$ cat src/rtl/usb_bus_bridge_pkg.sv
// Shared definitions for the SAM3U host-bus to register-bank bridge.
package usb_bus_bridge_pkg;

    // Default bus geometry: 10-bit host address split into a 5-bit register
    // number and a 5-bit byte index within the register.
    localparam int DEF_ADDR_WIDTH   = 10;
    localparam int DEF_BYTECNT_SIZE = 5;

    // Host strobes are active-low, so their idle (deasserted) level is 1.
    localparam logic STROBE_IDLE = 1'b1;

    // High-to-low transition of an active-low strobe between two samples.
    function automatic logic fell(input logic now_level, input logic prev_level);
        return !now_level && prev_level;
    endfunction

endpackage

$ cat src/rtl/usb_bus_bridge_strobe_fall_det.sv
// Registers one active-low host strobe and flags its falling edge.
module usb_bus_bridge_strobe_fall_det
    import usb_bus_bridge_pkg::*;
(
    input  logic clk,
    input  logic rst,
    input  logic strobe_n,
    output logic level_r,
    output logic fall
);

    logic prev_r;

    // Sample the pin once, keep the previous sample; idle high out of reset so no false edge.
    always_ff @(posedge clk or posedge rst) begin
        if (rst) begin
            level_r <= STROBE_IDLE;
            prev_r  <= STROBE_IDLE;
        end else begin
            level_r <= strobe_n;
            prev_r  <= level_r;
        end
    end

    assign fall = fell(level_r, prev_r);

endmodule

$ cat src/rtl/usb_bus_bridge.sv
// Host parallel bus to byte-wide register-bank bridge: latches the address,
// sequences reads (with the bank's one-cycle latency) and writes, and
// optionally auto-increments the byte index after each completed access.
module usb_bus_bridge
    import usb_bus_bridge_pkg::*;
#(
    parameter int pADDR_WIDTH   = DEF_ADDR_WIDTH,
    parameter int pBYTECNT_SIZE = DEF_BYTECNT_SIZE,
    parameter bit pAUTO_INC     = 1'b1
) (
    input  logic                               usb_clk,
    input  logic                               reset,
    input  logic [pADDR_WIDTH-1:0]             usb_addr,
    input  logic [7:0]                         usb_din,
    output logic [7:0]                         usb_dout,
    output logic                               usb_isout,
    input  logic                               usb_rdn,
    input  logic                               usb_wrn,
    input  logic                               usb_cen,
    input  logic                               usb_alen,
    output logic [pADDR_WIDTH-pBYTECNT_SIZE-1:0] reg_address,
    output logic [pBYTECNT_SIZE-1:0]           reg_bytecnt,
    output logic                               reg_addrvalid,
    output logic                               reg_read,
    output logic                               reg_write,
    output logic [7:0]                         write_data,
    input  logic [7:0]                         read_data,
    output logic                               bus_err
);

    typedef enum logic [2:0] {
        ST_IDLE    = 3'd0,
        ST_RD_REQ  = 3'd1,
        ST_RD_CAP  = 3'd2,
        ST_RD_HOLD = 3'd3,
        ST_WR_STB  = 3'd4,
        ST_WR_HOLD = 3'd5
    } state_t;

    state_t                   state;
    logic [pADDR_WIDTH-1:0]   addr_r;
    logic [7:0]               din_r;
    logic                     cen_r;
    logic                     alen_r;
    logic                     rdn_r;
    logic                     wrn_r;
    logic                     rd_fall;
    logic                     wr_fall;
    logic                     strobe_fall;

    usb_bus_bridge_strobe_fall_det u_rdn_det (
        .clk      (usb_clk),
        .rst      (reset),
        .strobe_n (usb_rdn),
        .level_r  (rdn_r),
        .fall     (rd_fall)
    );

    usb_bus_bridge_strobe_fall_det u_wrn_det (
        .clk      (usb_clk),
        .rst      (reset),
        .strobe_n (usb_wrn),
        .level_r  (wrn_r),
        .fall     (wr_fall)
    );

    // A strobe only matters to us when the chip is selected.
    assign strobe_fall = !cen_r && (rd_fall || wr_fall);

    // Register the remaining host inputs once so the FSM sees a clean, synchronous view.
    always_ff @(posedge usb_clk or posedge reset) begin
        if (reset) begin
            addr_r <= '0;
            din_r  <= '0;
            cen_r  <= STROBE_IDLE;
            alen_r <= STROBE_IDLE;
        end else begin
            addr_r <= usb_addr;
            din_r  <= usb_din;
            cen_r  <= usb_cen;
            alen_r <= usb_alen;
        end
    end

    // Access sequencer: address latch, read/write strobes, host pad drive and byte auto-increment.
    always_ff @(posedge usb_clk or posedge reset) begin
        if (reset) begin
            state         <= ST_IDLE;
            reg_address   <= '0;
            reg_bytecnt   <= '0;
            reg_addrvalid <= 1'b0;
            reg_read      <= 1'b0;
            reg_write     <= 1'b0;
            write_data    <= '0;
            usb_dout      <= '0;
            usb_isout     <= 1'b0;
            bus_err       <= 1'b0;
        end else begin
            reg_read  <= 1'b0;
            reg_write <= 1'b0;

            // Deselecting the chip invalidates the latched address, whatever state we are in.
            if (cen_r) begin
                reg_addrvalid <= 1'b0;
            end

            case (state)
                ST_IDLE: begin
                    if (!alen_r && !cen_r) begin
                        reg_address   <= addr_r[pADDR_WIDTH-1:pBYTECNT_SIZE];
                        reg_bytecnt   <= addr_r[pBYTECNT_SIZE-1:0];
                        reg_addrvalid <= 1'b1;
                    end
                    if (strobe_fall) begin
                        if (!reg_addrvalid) begin
                            // Selected but no address latched: drop the access.
                            bus_err <= 1'b1;
                        end else if (wr_fall) begin
                            // Write wins a simultaneous read/write; the read is dropped and flagged.
                            state      <= ST_WR_STB;
                            reg_write  <= 1'b1;
                            write_data <= din_r;
                            if (rd_fall) begin
                                bus_err <= 1'b1;
                            end
                        end else begin
                            state    <= ST_RD_REQ;
                            reg_read <= 1'b1;
                        end
                    end
                end
                ST_RD_REQ: begin
                    state <= ST_RD_CAP;
                end
                ST_RD_CAP: begin
                    // Bank data is valid now, one cycle after the request.
                    state     <= ST_RD_HOLD;
                    usb_dout  <= read_data;
                    usb_isout <= 1'b1;
                end
                ST_RD_HOLD: begin
                    if (rdn_r) begin
                        state     <= ST_IDLE;
                        usb_isout <= 1'b0;
                        if (pAUTO_INC) begin
                            reg_bytecnt <= reg_bytecnt + 1'b1;
                        end
                    end
                end
                ST_WR_STB: begin
                    state <= ST_WR_HOLD;
                end
                ST_WR_HOLD: begin
                    if (wrn_r) begin
                        state <= ST_IDLE;
                        if (pAUTO_INC) begin
                            reg_bytecnt <= reg_bytecnt + 1'b1;
                        end
                    end
                end
                default: begin
                    state <= ST_IDLE;
                end
            endcase
        end
    end

endmodule

$ cat config.mk
export PLATFORM = ihp-sg13g2
export DESIGN_NAME = usb_bus_bridge
export DESIGN_NICKNAME = d
export VERILOG_FILES = /design/src/rtl/usb_bus_bridge_pkg.sv /design/src/rtl/usb_bus_bridge_strobe_fall_det.sv /design/src/rtl/usb_bus_bridge.sv
export SDC_FILE = /design/constraint.sdc
export NUM_CORES = 1
export LEC_CHECK = 0
export BUFFER_PORTS_ARGS = -buffer_cell sg13g2_buf_4
export CAP_MARGIN = 15
export CORE_ASPECT_RATIO = 0.75
export CORE_MARGIN = 25
export CORE_UTILIZATION = 52
export DETAILED_ROUTE_END_ITERATION = 7
export MAX_ROUTING_LAYER = Metal4
export PLACE_DENSITY_LB_ADDON = 0.25
export SYNTH_ARGS = -nofsm -noshare
export SYNTH_HDL_FRONTEND = slang
export SYNTH_HIERARCHICAL = 1
export SYNTH_SLANG_ARGS = --single-unit
$ cat constraint.sdc
create_clock -name usb_clk -period 1.8 [get_ports usb_clk]
set_input_delay 0.18 -clock usb_clk [delete_from_list [all_inputs] [get_ports usb_clk]]
set_output_delay 0.18 -clock usb_clk [all_outputs]
set_load 0.1 [all_outputs]
Word-level counts from Yosys, hierarchy flattened

Index checks and enable logic that the tools add are counted.

Multiplexer cells: 26
Reduce and logical (&&, ||, !) cells: 18
Add/sub/neg operators: 1
Equal/unequal tests: 12

Operators by type and width:

| kind                                                                   | count |
|---|---|
| 3-bit one-hot mux with 6 select lines                                  | 1 |
| 4-bit AND reduction                                                    | 4 |
| 1-bit two-way mux                                                      | 15 |
| 3-bit two-way mux                                                      | 5 |
| 5-bit two-way mux                                                      | 3 |
| 5-bit one-hot mux with 3 select lines                                  | 1 |
| 2-bit by 1-bit != test with 1-bit output (second input constant)       | 4 |
| 3-bit by 2-bit equality test with 1-bit output (second input constant) | 2 |
| 3-bit equality test (second input constant)                            | 2 |
| 2-bit != test (second input constant)                                  | 3 |
| 5-bit by 1-bit adder with 5-bit output (second input constant)         | 1 |
| 1-bit logical AND                                                      | 4 |
| 1-bit logical NOT                                                      | 4 |
| 2-bit AND reduction                                                    | 2 |
| 3-bit by 1-bit equality test with 1-bit output (second input constant) | 1 |
| 3-bit logical NOT                                                      | 1 |
| 3-bit nonzero test                                                     | 1 |
| 1-bit one-hot mux with 2 select lines                                  | 1 |
| 2-bit nonzero test                                                     | 1 |
| 1-bit logical OR                                                       | 1 |

Input bits: 32
Register bits: 58
Logic and storage cells: 75
Output and inout bits: 31

Depth between registers and ports, before layout

Gate-level depths: netlist (run 1).

Depth after elaboration: 6
Depth in mapped cells: 6
Gate-level depth less buffers: 5

By module

The synthesis (run 1) kept the hierarchy.

Modules (own cells, without submodules):

| module                         | instances | cells each | area each (sq um) | sequential area each (sq um) |
|---|---|---|---|---|
| usb_bus_bridge                 | 1         | 153        | 3810.1            | 2645.4 |
| usb_bus_bridge_strobe_fall_det | 2         | 6          | 127.0             | 98.0 |

Worst setup path after synthesis (run 1)

Ideal clock, no wire load.

Path kind: register to register
Start point: reg reg_addrvalid
End point: reg write_data[0]
Setup time: 126 ps
Stages on the path, launching flop included: 5
Clock period less this slack: 1155 ps
Slack: 645 ps
Data arrival time: 1029 ps
Path through: dfrbpq_1 > nand3_1 > nor2b_1 > buf_2 > mux2_1

Longest elaborated chain between the ends: 1

RTL lines:

| item                          | RTL line              | source |
|---|---|---|
| start: declaration            | usb_bus_bridge.sv:23  | `output logic reg_addrvalid,` |
| start signal: assignment      | usb_bus_bridge.sv:91  | `reg_addrvalid <= 1'b0;` |
| start signal: assignment      | usb_bus_bridge.sv:104 | `reg_addrvalid <= 1'b0;` |
| start signal: assignment      | usb_bus_bridge.sv:112 | `reg_addrvalid <= 1'b1;` |
| 4-bit AND reduction (no line) | n/a                   |  |
| end signal: assignment        | usb_bus_bridge.sv:122 | `write_data <= din_r;` |
| end: declaration              | usb_bus_bridge.sv:26  | `output logic [7:0] write_data,` |

Every way passes these cells.
A chain may end at the register's enable or synchronous reset.

Final worst setup path (run 1)

Start point: reg state[1]
End point: reg reg_bytecnt[1]

Longest elaborated chain between the ends: 3
Elaborated cells between the ends (all ways): 9
Classes of those cells: eq/ne: 5; mux: 1; reduce/logical: 3

RTL lines:

| item                                                                       | RTL line              | source |
|---|---|---|
| start: declaration                                                         | usb_bus_bridge.sv:40  | `state_t state;` |
| start signal: assignment                                                   | usb_bus_bridge.sv:88  | `state <= ST_IDLE;` |
| start signal: assignment                                                   | usb_bus_bridge.sv:120 | `state <= ST_WR_STB;` |
| start signal: assignment                                                   | usb_bus_bridge.sv:127 | `state <= ST_RD_REQ;` |
| 3-bit equality test (tied with other cells)                                | usb_bus_bridge.sv:107 | `case (state)` |
| 2-bit by 1-bit != test with 1-bit output (no line) (tied with other cells) | n/a                   |  |
| 4-bit AND reduction (no line)                                              | n/a                   |  |
| end signal: assignment                                                     | usb_bus_bridge.sv:111 | `reg_bytecnt <= addr_r[pBYTECNT_SIZE-1:0];` |
| end signal: assignment                                                     | usb_bus_bridge.sv:146 | `reg_bytecnt <= reg_bytecnt + 1'b1;` |
| end signal: assignment                                                     | usb_bus_bridge.sv:157 | `reg_bytecnt <= reg_bytecnt + 1'b1;` |
| end: declaration                                                           | usb_bus_bridge.sv:22  | `output logic [pBYTECNT_SIZE-1:0] reg_bytecnt,` |

Several ways; a longest one is shown, not always the timed one.

==> results of run 1 <==
-- layout by cell type, fill, tap and decap left out --
master and instances:
a21oi_1 3, nand4_1 4, buf_1 12, buf_2 1
buf_4 64, nor2b_1 6, nor2b_2 2, nor3_1 2
a22oi_1 3, buf_8 16, nor3_2 1, inv_1 24
nand2_1 4, mux2_1 21, o21ai_1 7, a221oi_1 5
or4_1 1, and3_1 2, dlygate4sd3_1 22, dfrbpq_1 58
or2_1 1, xor2_1 1, a21o_1 4, and2_1 4
xnor2_1 1, nor2_1 7, nand2b_1 1, nand3_1 3
-- sequential cells by signal, indices dropped and copies added, names as in the netlist, 3 cells and up --
register / cells
addr_r: 10
din_r: 8
reg_address: 5
reg_bytecnt: 5
state: 3
usb_dout: 8
write_data: 8
-- power groups by stage --
stage               logic (mW)  clock network (mW)  registers (mW)
floorplan                0.474                   0            3.18
global placement          1.79                   0            2.30
detailed placement        1.81                   0            2.31
CTS                       1.85                1.06            2.30
global route              1.92                1.11            2.32
finish                    1.83                1.04            2.29
-- routing by layer --
metal,track usage (%),vias up
Metal1,-,837
Metal2,15.6,711
Metal3,8.73,25
Metal4,0,0
Metal5,-,-
-- final timing paths --
check	start	to	cells past startpoint
max	state[1]$_DFFE_PP0P_	reg_bytecnt[1]$_DFFE_PP0P_	6
min	read_data[2]	usb_dout[2]$_DFFE_PP0P_	2
max reg2reg	state[1]$_DFFE_PP0P_	reg_bytecnt[1]$_DFFE_PP0P_	6
min reg2reg	u_wrn_det/level_r$_DFF_PP1_	u_wrn_det/prev_r$_DFF_PP1_	0
max in group asynchronous	reset	din_r[3]$_DFF_PP0_	4
min in group asynchronous	reset	u_rdn_det/level_r$_DFF_PP1_	2
-- what timing repair did --
action / 4_1_cts / 5_1_grt
hold buffers: 22 / 0
endpoints found under the setup margin: 0 / 0
hold endpoints to repair: 22 / 0
-- through the flow --
stage	setup slack (ns)	total power [mW]	instance area (sq um)
after CTS	0.437	5.20	5750
after global placement	0.583	4.08	4970
after detailed placement	0.458	4.12	4970
after floorplan	0.466	3.65	4060
after global routing	0.331	5.36	5750
final	0.433	5.17	5750
-- final cells by class --
type	count	area [sq um]	share of cell area (%)
clock buffers	17	392	6.82
clock inverters	6	32.7	0.568
inverters	18	98.0	1.70
multi-input cells	83	1020	17.7
flip-flops and latches	58	2840	49.4
repair buffers	98	1370	23.8
-- logic make-up after synthesis --
family | Yosys count | share of synthesized area, %
compound gates | 22 | 6.07
xor+xnor | 2 | 0.714
buf+inv | 24 | 5.09
flops | 58 | 69.9
mux | 21 | 9.38
simple gates | 38 | 8.84
==> flow_summary.json, run 1 <==
{
  "synth_cells": 165,
  "yosysTopAreaCellShare_pct": 69.9,
  "synth_area_sq_um": 4060,
  "gp_congestion": 0.639,
  "p_clk_share_pct": 20.1,
  "max_cap_viol_count": 0,
  "cts_inserted_buffers": 17,
  "wl_metal2_mm": 4.39,
  "p_comb_share_pct": 35.5,
  "dr_wl_metal4_um": 83,
  "drive_above_1_share_pct": 30.0,
  "yosys.area.top_type": "dfrbpq_1",
  "taps": 0,
  "post-cts-setup-buffer-count": 0,
  "finalSetupViolCount": 0,
  "cts_resized": 0,
  "hold_violations": 0,
  "cpPeakStageDelay_ns": 0.33,
  "cpMostUsedCell": "buf_1",
  "p_int_mw": 3.42,
  "final_nets": 308,
  "root_buffer": "buf_4",
  "fmax_mhz": 731,
  "antennaDiodeCount": 0,
  "grt.overflow.total": 0,
  "fin_util_pct": 79.0,
  "ys_seq_elements": 58,
  "syn2layout_area_growth_pct": 41.5,
  "grt_max_degree": 17,
  "portBuffers": 62,
  "finalNonFillerCells": 280,
  "wl_metal3_mm": 3.26,
  "final_antenna_net_count": 0,
  "die-width_um": 152,
  "yosysSeqAreaShare_pct": 69.9,
  "rsz0062_at_grt": "false",
  "first_global_vias": 1761,
  "syn_area_per_cell_sq_um": 24.6,
  "antenna_found_initial": 0,
  "slowest_stage": "nand3_1",
  "critPathArrivalTime_ns": 1.56,
  "p_leak_nw": 154,
  "r2r_slack_ns": 0.43,
  "cts_max_level": 4,
  "crit_buf_inv": 2,
  "crit_chain": "buf_1 -> nor3_2 -> nand3_1 -> buf_1 -> o21ai_1 -> a221oi_1",
  "numClockSinks": 58,
  "detail_route.wl_per_cell_um": 27.6,
  "critPathCaptureType": "flop",
  "drv_slew": 0,
  "track_usage_pct": 8.16,
  "syn_nets": 197,
  "drtIter0Drc": 76,
  "switching_power_mw": 1.75,
  "holdWs_ns": 0.0466,
  "dp.cells": 235,
  "tns_ns": 0,
  "topRoutingLayerUsed": "Metal4",
  "path_delay_family": "simple AND/OR/NAND/NOR gates",
  "vias_per_cell": 5.62,
  "grt_pass1_wl_mm": 12.4,
  "io_pins": 63,
  "fin_skew_ns": 0.00306,
  "yosys_warnings": 5,
  "critPathRequiredTime_ns": 1.99,
  "dr_total_vias": 1573,
  "drv_fanout": 1,
  "coreArea_sq_um": 7270,
  "violations": "max-fanout violations",
  "hpwl_mm": 5.88,
  "outcome": "finished, violations left",
  "drc": 0,
  "worst_slew_pin_slew_ns": 0.327,
  "die_area_sq_um": 19200,
  "seqPwrFrac_pct": 44.4,
  "die_h_um": 127,
  "fillers": 255,
  "synth_flop_cell": "dfrbpq_1",
  "cts_tree": "done",
  "rows": 19,
  "worstSkewPairLatency_ns": 0.33,
  "cts.path.max_buffers": 2,
  "cp-start-kind": "flop",
  "ys_top_cells_by_count": "58 x dfrbpq_1, 21 x mux2_1, 18 x inv_1, 7 x nor2_1, 7 x o21ai_1",
  "synth_cell_types": 28,
  "firstDrtPassIters": 4,
  "critPathMaxFanout": 8,
  "peakVddDrop_uv": 8020,
  "ys_top_cells_by_area": "dfrbpq_1 70%, mux2_1 9.4%, inv_1 2.4%",
  "path_clk_slew_ns": 0.03,
  "timing.final.crit_share_pct": 76.0,
  "switching_share_pct": 33.9,
  "period_needed_ns": 1.37,
  "power_density_nw_per_um2": 899,
  "critPathKind": "flop to flop",
  "wl_mm": 7.73,
  "start_util_pct": 55.9,
  "synth.most_common_cell": "dfrbpq_1",
  "slew_headroom_pct": 87.0,
  "hp-class": "primary input to flop"
}
Note: power is estimated with default switching activity, not from simulation.
==> inputs of run 2 (changes only) <==
- clock period: 1.8 -> 1.3 ns (I/O delays scaled with it)
==> flow_summary.json, run 2 (same netlist as run 1, synthesis figures left out) <==
{
  "start_util_pct": 55.9,
  "wl_metal2_mm": 4.82,
  "antenna_found_initial": 0,
  "antennaDiodeCount": 0,
  "coreArea_sq_um": 7270,
  "cts_tree": "done",
  "numClockSinks": 58,
  "worst_slew_pin_slew_ns": 0.224,
  "critPathKind": "flop to flop",
  "rsz0062_at_grt": "false",
  "io_pins": 63,
  "cp-start-kind": "flop",
  "post-cts-setup-buffer-count": 0,
  "crit_buf_inv": 1,
  "taps": 0,
  "critPathMaxFanout": 8,
  "final_cell_mix": "63 x buf_4, 58 x dfrbpq_1, 30 x dlygate4sd3_1",
  "fmax_mhz": 833,
  "fin_skew_ns": 0.00174,
  "syn2layout_area_growth_pct": 45.0,
  "grt_pass1_wl_mm": 13.0,
  "root_buffer": "buf_4",
  "violations": "max-fanout violations",
  "cts_resized": 0,
  "detail_route.wl_per_cell_um": 29.1,
  "die-width_um": 152,
  "drive_above_1_share_pct": 29.7,
  "wl_mm": 8.43,
  "vias_per_cell": 5.81,
  "hold_violations": 0,
  "period_needed_ns": 1.20,
  "drv_fanout": 1,
  "critPathCaptureType": "flop",
  "finalNonFillerCells": 290,
  "wl_metal3_mm": 3.39,
  "critPathArrivalTime_ns": 1.37,
  "dr_wl_metal4_um": 218,
  "cpPeakStageDelay_ns": 0.20,
  "final_nets": 318,
  "timing.final.crit_share_pct": 92.3,
  "largest_reg_flops": 10,
  "drv_slew": 0,
  "cts_inserted_buffers": 17,
  "cts_max_level": 4,
  "hp-class": "primary input to async pin",
  "max_cap_viol_count": 0,
  "worstSkewPairLatency_ns": 0.32,
  "dp.cells": 237,
  "final_common_cell": "buf_4",
  "peakVddDrop_uv": 14400,
  "topRoutingLayerUsed": "Metal4",
  "cts.path.max_buffers": 2,
  "tns_ns": 0,
  "path_delay_family": "compound AO/OA/AOI/OAI gates",
  "critPathRequiredTime_ns": 1.47,
  "die_h_um": 127,
  "hold_buffers": 28,
  "track_usage_pct": 8.69,
  "finalSetupViolCount": 0,
  "firstDrtPassIters": 4,
  "dr_total_vias": 1684,
  "p_leak_nw": 149,
  "slew_headroom_pct": 91.1,
  "rows": 19,
  "power_density_nw_per_um2": 1230,
  "path_clk_slew_ns": 0.03,
  "drtIter0Drc": 103,
  "portBuffers": 62,
  "outcome": "finished, violations left",
  "gp_congestion": 0.624,
  "first_global_vias": 1799,
  "grt_max_degree": 17,
  "drc": 0,
  "final_antenna_net_count": 0,
  "die_area_sq_um": 19200,
  "grt.overflow.total": 0,
  "crit_chain": "buf_1 -> nor2b_1 -> a22oi_1 -> o21ai_1 -> a221oi_1",
  "slowest_stage": "dfrbpq_1",
  "hpwl_mm": 6.14,
  "top_register": "addr_r"
}
==> run 2: changes by cell type in the layout (fill, tap and decap cells not counted), sizes merged <==
cell and delta:
buf +2, dlygate4sd3 +8
==> run 2: cell type report <==
class / instances / area, sq um
fill: 242 / 1380
timing repair buffer: 108 / 1510
multi-input combinational: 83 / 1020
sequential: 58 / 2840
clock inverter: 6 / 32.7
clock buffer: 17 / 392
inverter: 18 / 98.0
==> run 2: stage by stage <==
stage / util (%) / setup slack [ns] / instance area, sq um / hold slack, ns / power, mW
finish: 81.0 / 0.100 / 5890 / 0.0368 / 7.23
global route: 81.0 / 0.0137 / 5890 / 0.0219 / 7.50
CTS: 80.6 / 0.109 / 5860 / 0.000434 / 7.24
detailed placement: 68.4 / 0.127 / 4980 / 0.216 / 5.74
global placement: 68.4 / 0.232 / 4980 / 0.205 / 5.66
floorplan: - / 0.0164 / 4060 / 0.162 / 5.05
==> run 2: routing by layer <==
metal	global-route usage [%]	vias up
Metal1	-	859
Metal2	16.9	785
Metal3	8.96	40
Metal4	0.0716	0
Metal5	-	-
==> run 2: worst register-to-register path: stages (launching register included) <==
cell and delay (ns):
dfrbpq_1 0.20, buf_1 0.18, nor2b_1 0.09, a22oi_1 0.19
o21ai_1 0.18, a221oi_1 0.20
==> run 2: worst paths after layout <==
| path | start | endpoint | slack (ns) | cells after the start |
|---|---|---|---|---|
| worst min-delay path | reset | u_rdn_det/level_r$_DFF_PP1_ | 0.04 | 2 |
| min in group usb_clk | u_rdn_det/level_r$_DFF_PP1_ | u_rdn_det/prev_r$_DFF_PP1_ | 0.22 | 0 |
| worst max-delay path | state[1]$_DFFE_PP0P_ | reg_bytecnt[4]$_DFFE_PP0P_ | 0.10 | 5 |
| worst max register to register | state[1]$_DFFE_PP0P_ | reg_bytecnt[4]$_DFFE_PP0P_ | 0.10 | 5 |
| max in group asynchronous | reset | reg_address[3]$_DFFE_PP0P_ | 0.80 | 4 |
| worst min register to register | u_rdn_det/level_r$_DFF_PP1_ | u_rdn_det/prev_r$_DFF_PP1_ | 0.22 | 0 |
==> run 2: power by group <==
part,internal (mW),switching [mW]
Sequential,2.98,0.210
Clock,0.938,0.506
Combinational,0.839,1.75
Total,4.76,2.47
==> inputs of run 3 (changes only) <==
- PLACE_DENSITY_LB_ADDON: 0.25 -> 0.2
==> flow_summary.json, run 3 (same netlist as run 1, synthesis figures left out) <==
{
  "timing.final.crit_share_pct": 89.5,
  "switching_share_pct": 34.2,
  "worst_slew_pin_slew_ns": 0.238,
  "p_leak_nw": 152,
  "topRoutingLayerUsed": "Metal4",
  "period_needed_ns": 1.16,
  "root_buffer": "buf_4",
  "outcome": "finished, violations left",
  "cp-start-kind": "flop",
  "first_global_vias": 1793,
  "detail_route.wl_per_cell_um": 28.8,
  "critPathMaxFanout": 8,
  "tns_ns": 0,
  "violations": "max-fanout violations",
  "wl_mm": 8.31,
  "numClockSinks": 58,
  "seqPwrFrac_pct": 44.1,
  "cts_tree": "done",
  "final_cell_mix": "63 x buf_4, 58 x dfrbpq_1, 29 x dlygate4sd3_1",
  "r2r-start": "state[1]$_DFFE_PP0P_",
  "grt_max_degree": 17,
  "p_comb_share_pct": 35.7,
  "rows": 19,
  "drtIter0Drc": 92,
  "dr_total_vias": 1619,
  "holdWs_ns": 0.0281,
  "power_density_nw_per_um2": 1220,
  "drive_above_1_share_pct": 30.1,
  "peakVddDrop_uv": 9740,
  "dr_wl_metal4_um": 56,
  "wl_metal3_mm": 3.45,
  "r2r-end": "reg_bytecnt[3]$_DFFE_PP0P_",
  "vias_per_cell": 5.60,
  "path_clk_slew_ns": 0.03,
  "final_common_cell": "buf_4",
  "fmax_mhz": 859,
  "worstSkewPairLatency_ns": 0.33,
  "grt_pass1_wl_mm": 12.9,
  "gp_congestion": 0.644,
  "fin_skew_ns": 0.00480,
  "p_int_mw": 4.76,
  "critPathRequiredTime_ns": 1.48,
  "slew_headroom_pct": 90.5,
  "io_pins": 63,
  "final_nets": 317,
  "grt.overflow.total": 0,
  "rsz0062_at_grt": "false",
  "hold_violations": 0,
  "hpwl_mm": 6.03,
  "portBuffers": 62,
  "cts.path.max_buffers": 2,
  "critPathCaptureType": "flop",
  "ff2ff_path_depth": 5,
  "finalSetupViolCount": 0,
  "drv_slew": 0,
  "syn2layout_area_growth_pct": 45.4,
  "drc": 0,
  "die_area_sq_um": 19200,
  "antennaDiodeCount": 0,
  "start_util_pct": 55.9,
  "wl_metal2_mm": 4.80,
  "die_h_um": 127,
  "taps": 0,
  "track_usage_pct": 8.63,
  "r2r_slack_ns": 0.14,
  "switching_power_mw": 2.47,
  "coreArea_sq_um": 7270,
  "critPathArrivalTime_ns": 1.34,
  "hp-class": "primary input to async pin",
  "antenna_found_initial": 0,
  "die-width_um": 152,
  "cts_inserted_buffers": 17,
  "cts_max_level": 4,
  "max_cap_viol_count": 0,
  "totalPowerFinal_mw": 7.22,
  "p_clk_share_pct": 20.2,
  "firstDrtPassIters": 4,
  "top_register": "addr_r",
  "largest_reg_flops": 10,
  "drv_fanout": 1,
  "post-cts-setup-buffer-count": 0,
  "final_antenna_net_count": 0,
  "critPathKind": "flop to flop"
}
run 3: cell count changes in the layout (fill, tap and decap cells not counted):
cell           previous run  this run
buf_2                     4         3
dlygate4sd3_1            30        29
buf_1                    12        11
buf_8                    16        18
run 3: critical path, stage by stage, from the launching register on:
cell and delay (ns):
dfrbpq_1 0.21, buf_1 0.19, nor2b_1 0.09, a22oi_1 0.19, o21ai_1 0.16, a221oi_1 0.19
run 3: routing by layer:
metal	global-route usage, %	vias up
Metal5	-	-
Metal4	0	0
Metal3	9.14	19
Metal2	16.6	740
Metal1	-	860
run 3: what timing repair did:
action,in CTS,in global routing
hold endpoints to repair,29,0
hold buffers,29,0
resized for setup,0,0
run 3: stage by stage:
step	cell area, sq um	instances	utilization (%)	worst slack (ns)
after floorplan	4060	165	-	0.0164
after global placement	5010	237	68.9	0.222
after detailed placement	5010	237	68.9	0.154
after CTS	5910	289	81.2	0.132
after global routing	5910	289	81.2	0.00428
final	5910	289	81.2	0.136
run 3: final cells by class:
class | count | area (sq um)
clock buffers | 17 | 392
clock inverters | 6 | 32.7
fillers | 226 | 1370
inverters | 18 | 98.0
multi-input cells | 83 | 1020
flip-flops and latches | 58 | 2840
repair buffers | 107 | 1530
run 3: worst max path at each step:
stage	from	to	slack [ns]	depth (start not counted)
floorplan	reset	addr_r[0]$_DFF_PP0_	0.02	1
global placement	state[1]$_DFFE_PP0P_	reg_bytecnt[4]$_DFFE_PP0P_	0.22	5
detailed placement	state[1]$_DFFE_PP0P_	reg_bytecnt[3]$_DFFE_PP0P_	0.15	5
CTS	state[1]$_DFFE_PP0P_	reg_bytecnt[3]$_DFFE_PP0P_	0.13	5
global route	state[1]$_DFFE_PP0P_	reg_bytecnt[3]$_DFFE_PP0P_	0.004	5
finish	state[1]$_DFFE_PP0P_	reg_bytecnt[3]$_DFFE_PP0P_	0.14	5
run 3: power by group through the flow:
| stage | logic [mW] | registers (mW) | clock network (mW) |
|---|---|---|---|
| final | 2.58 | 3.19 | 1.46 |
| after global routing | 2.70 | 3.23 | 1.56 |
| after CTS | 2.59 | 3.19 | 1.48 |
| after detailed placement | 2.52 | 3.21 | 0 |
| after global placement | 2.49 | 3.18 | 0 |
| after floorplan | 0.656 | 4.40 | 0 |
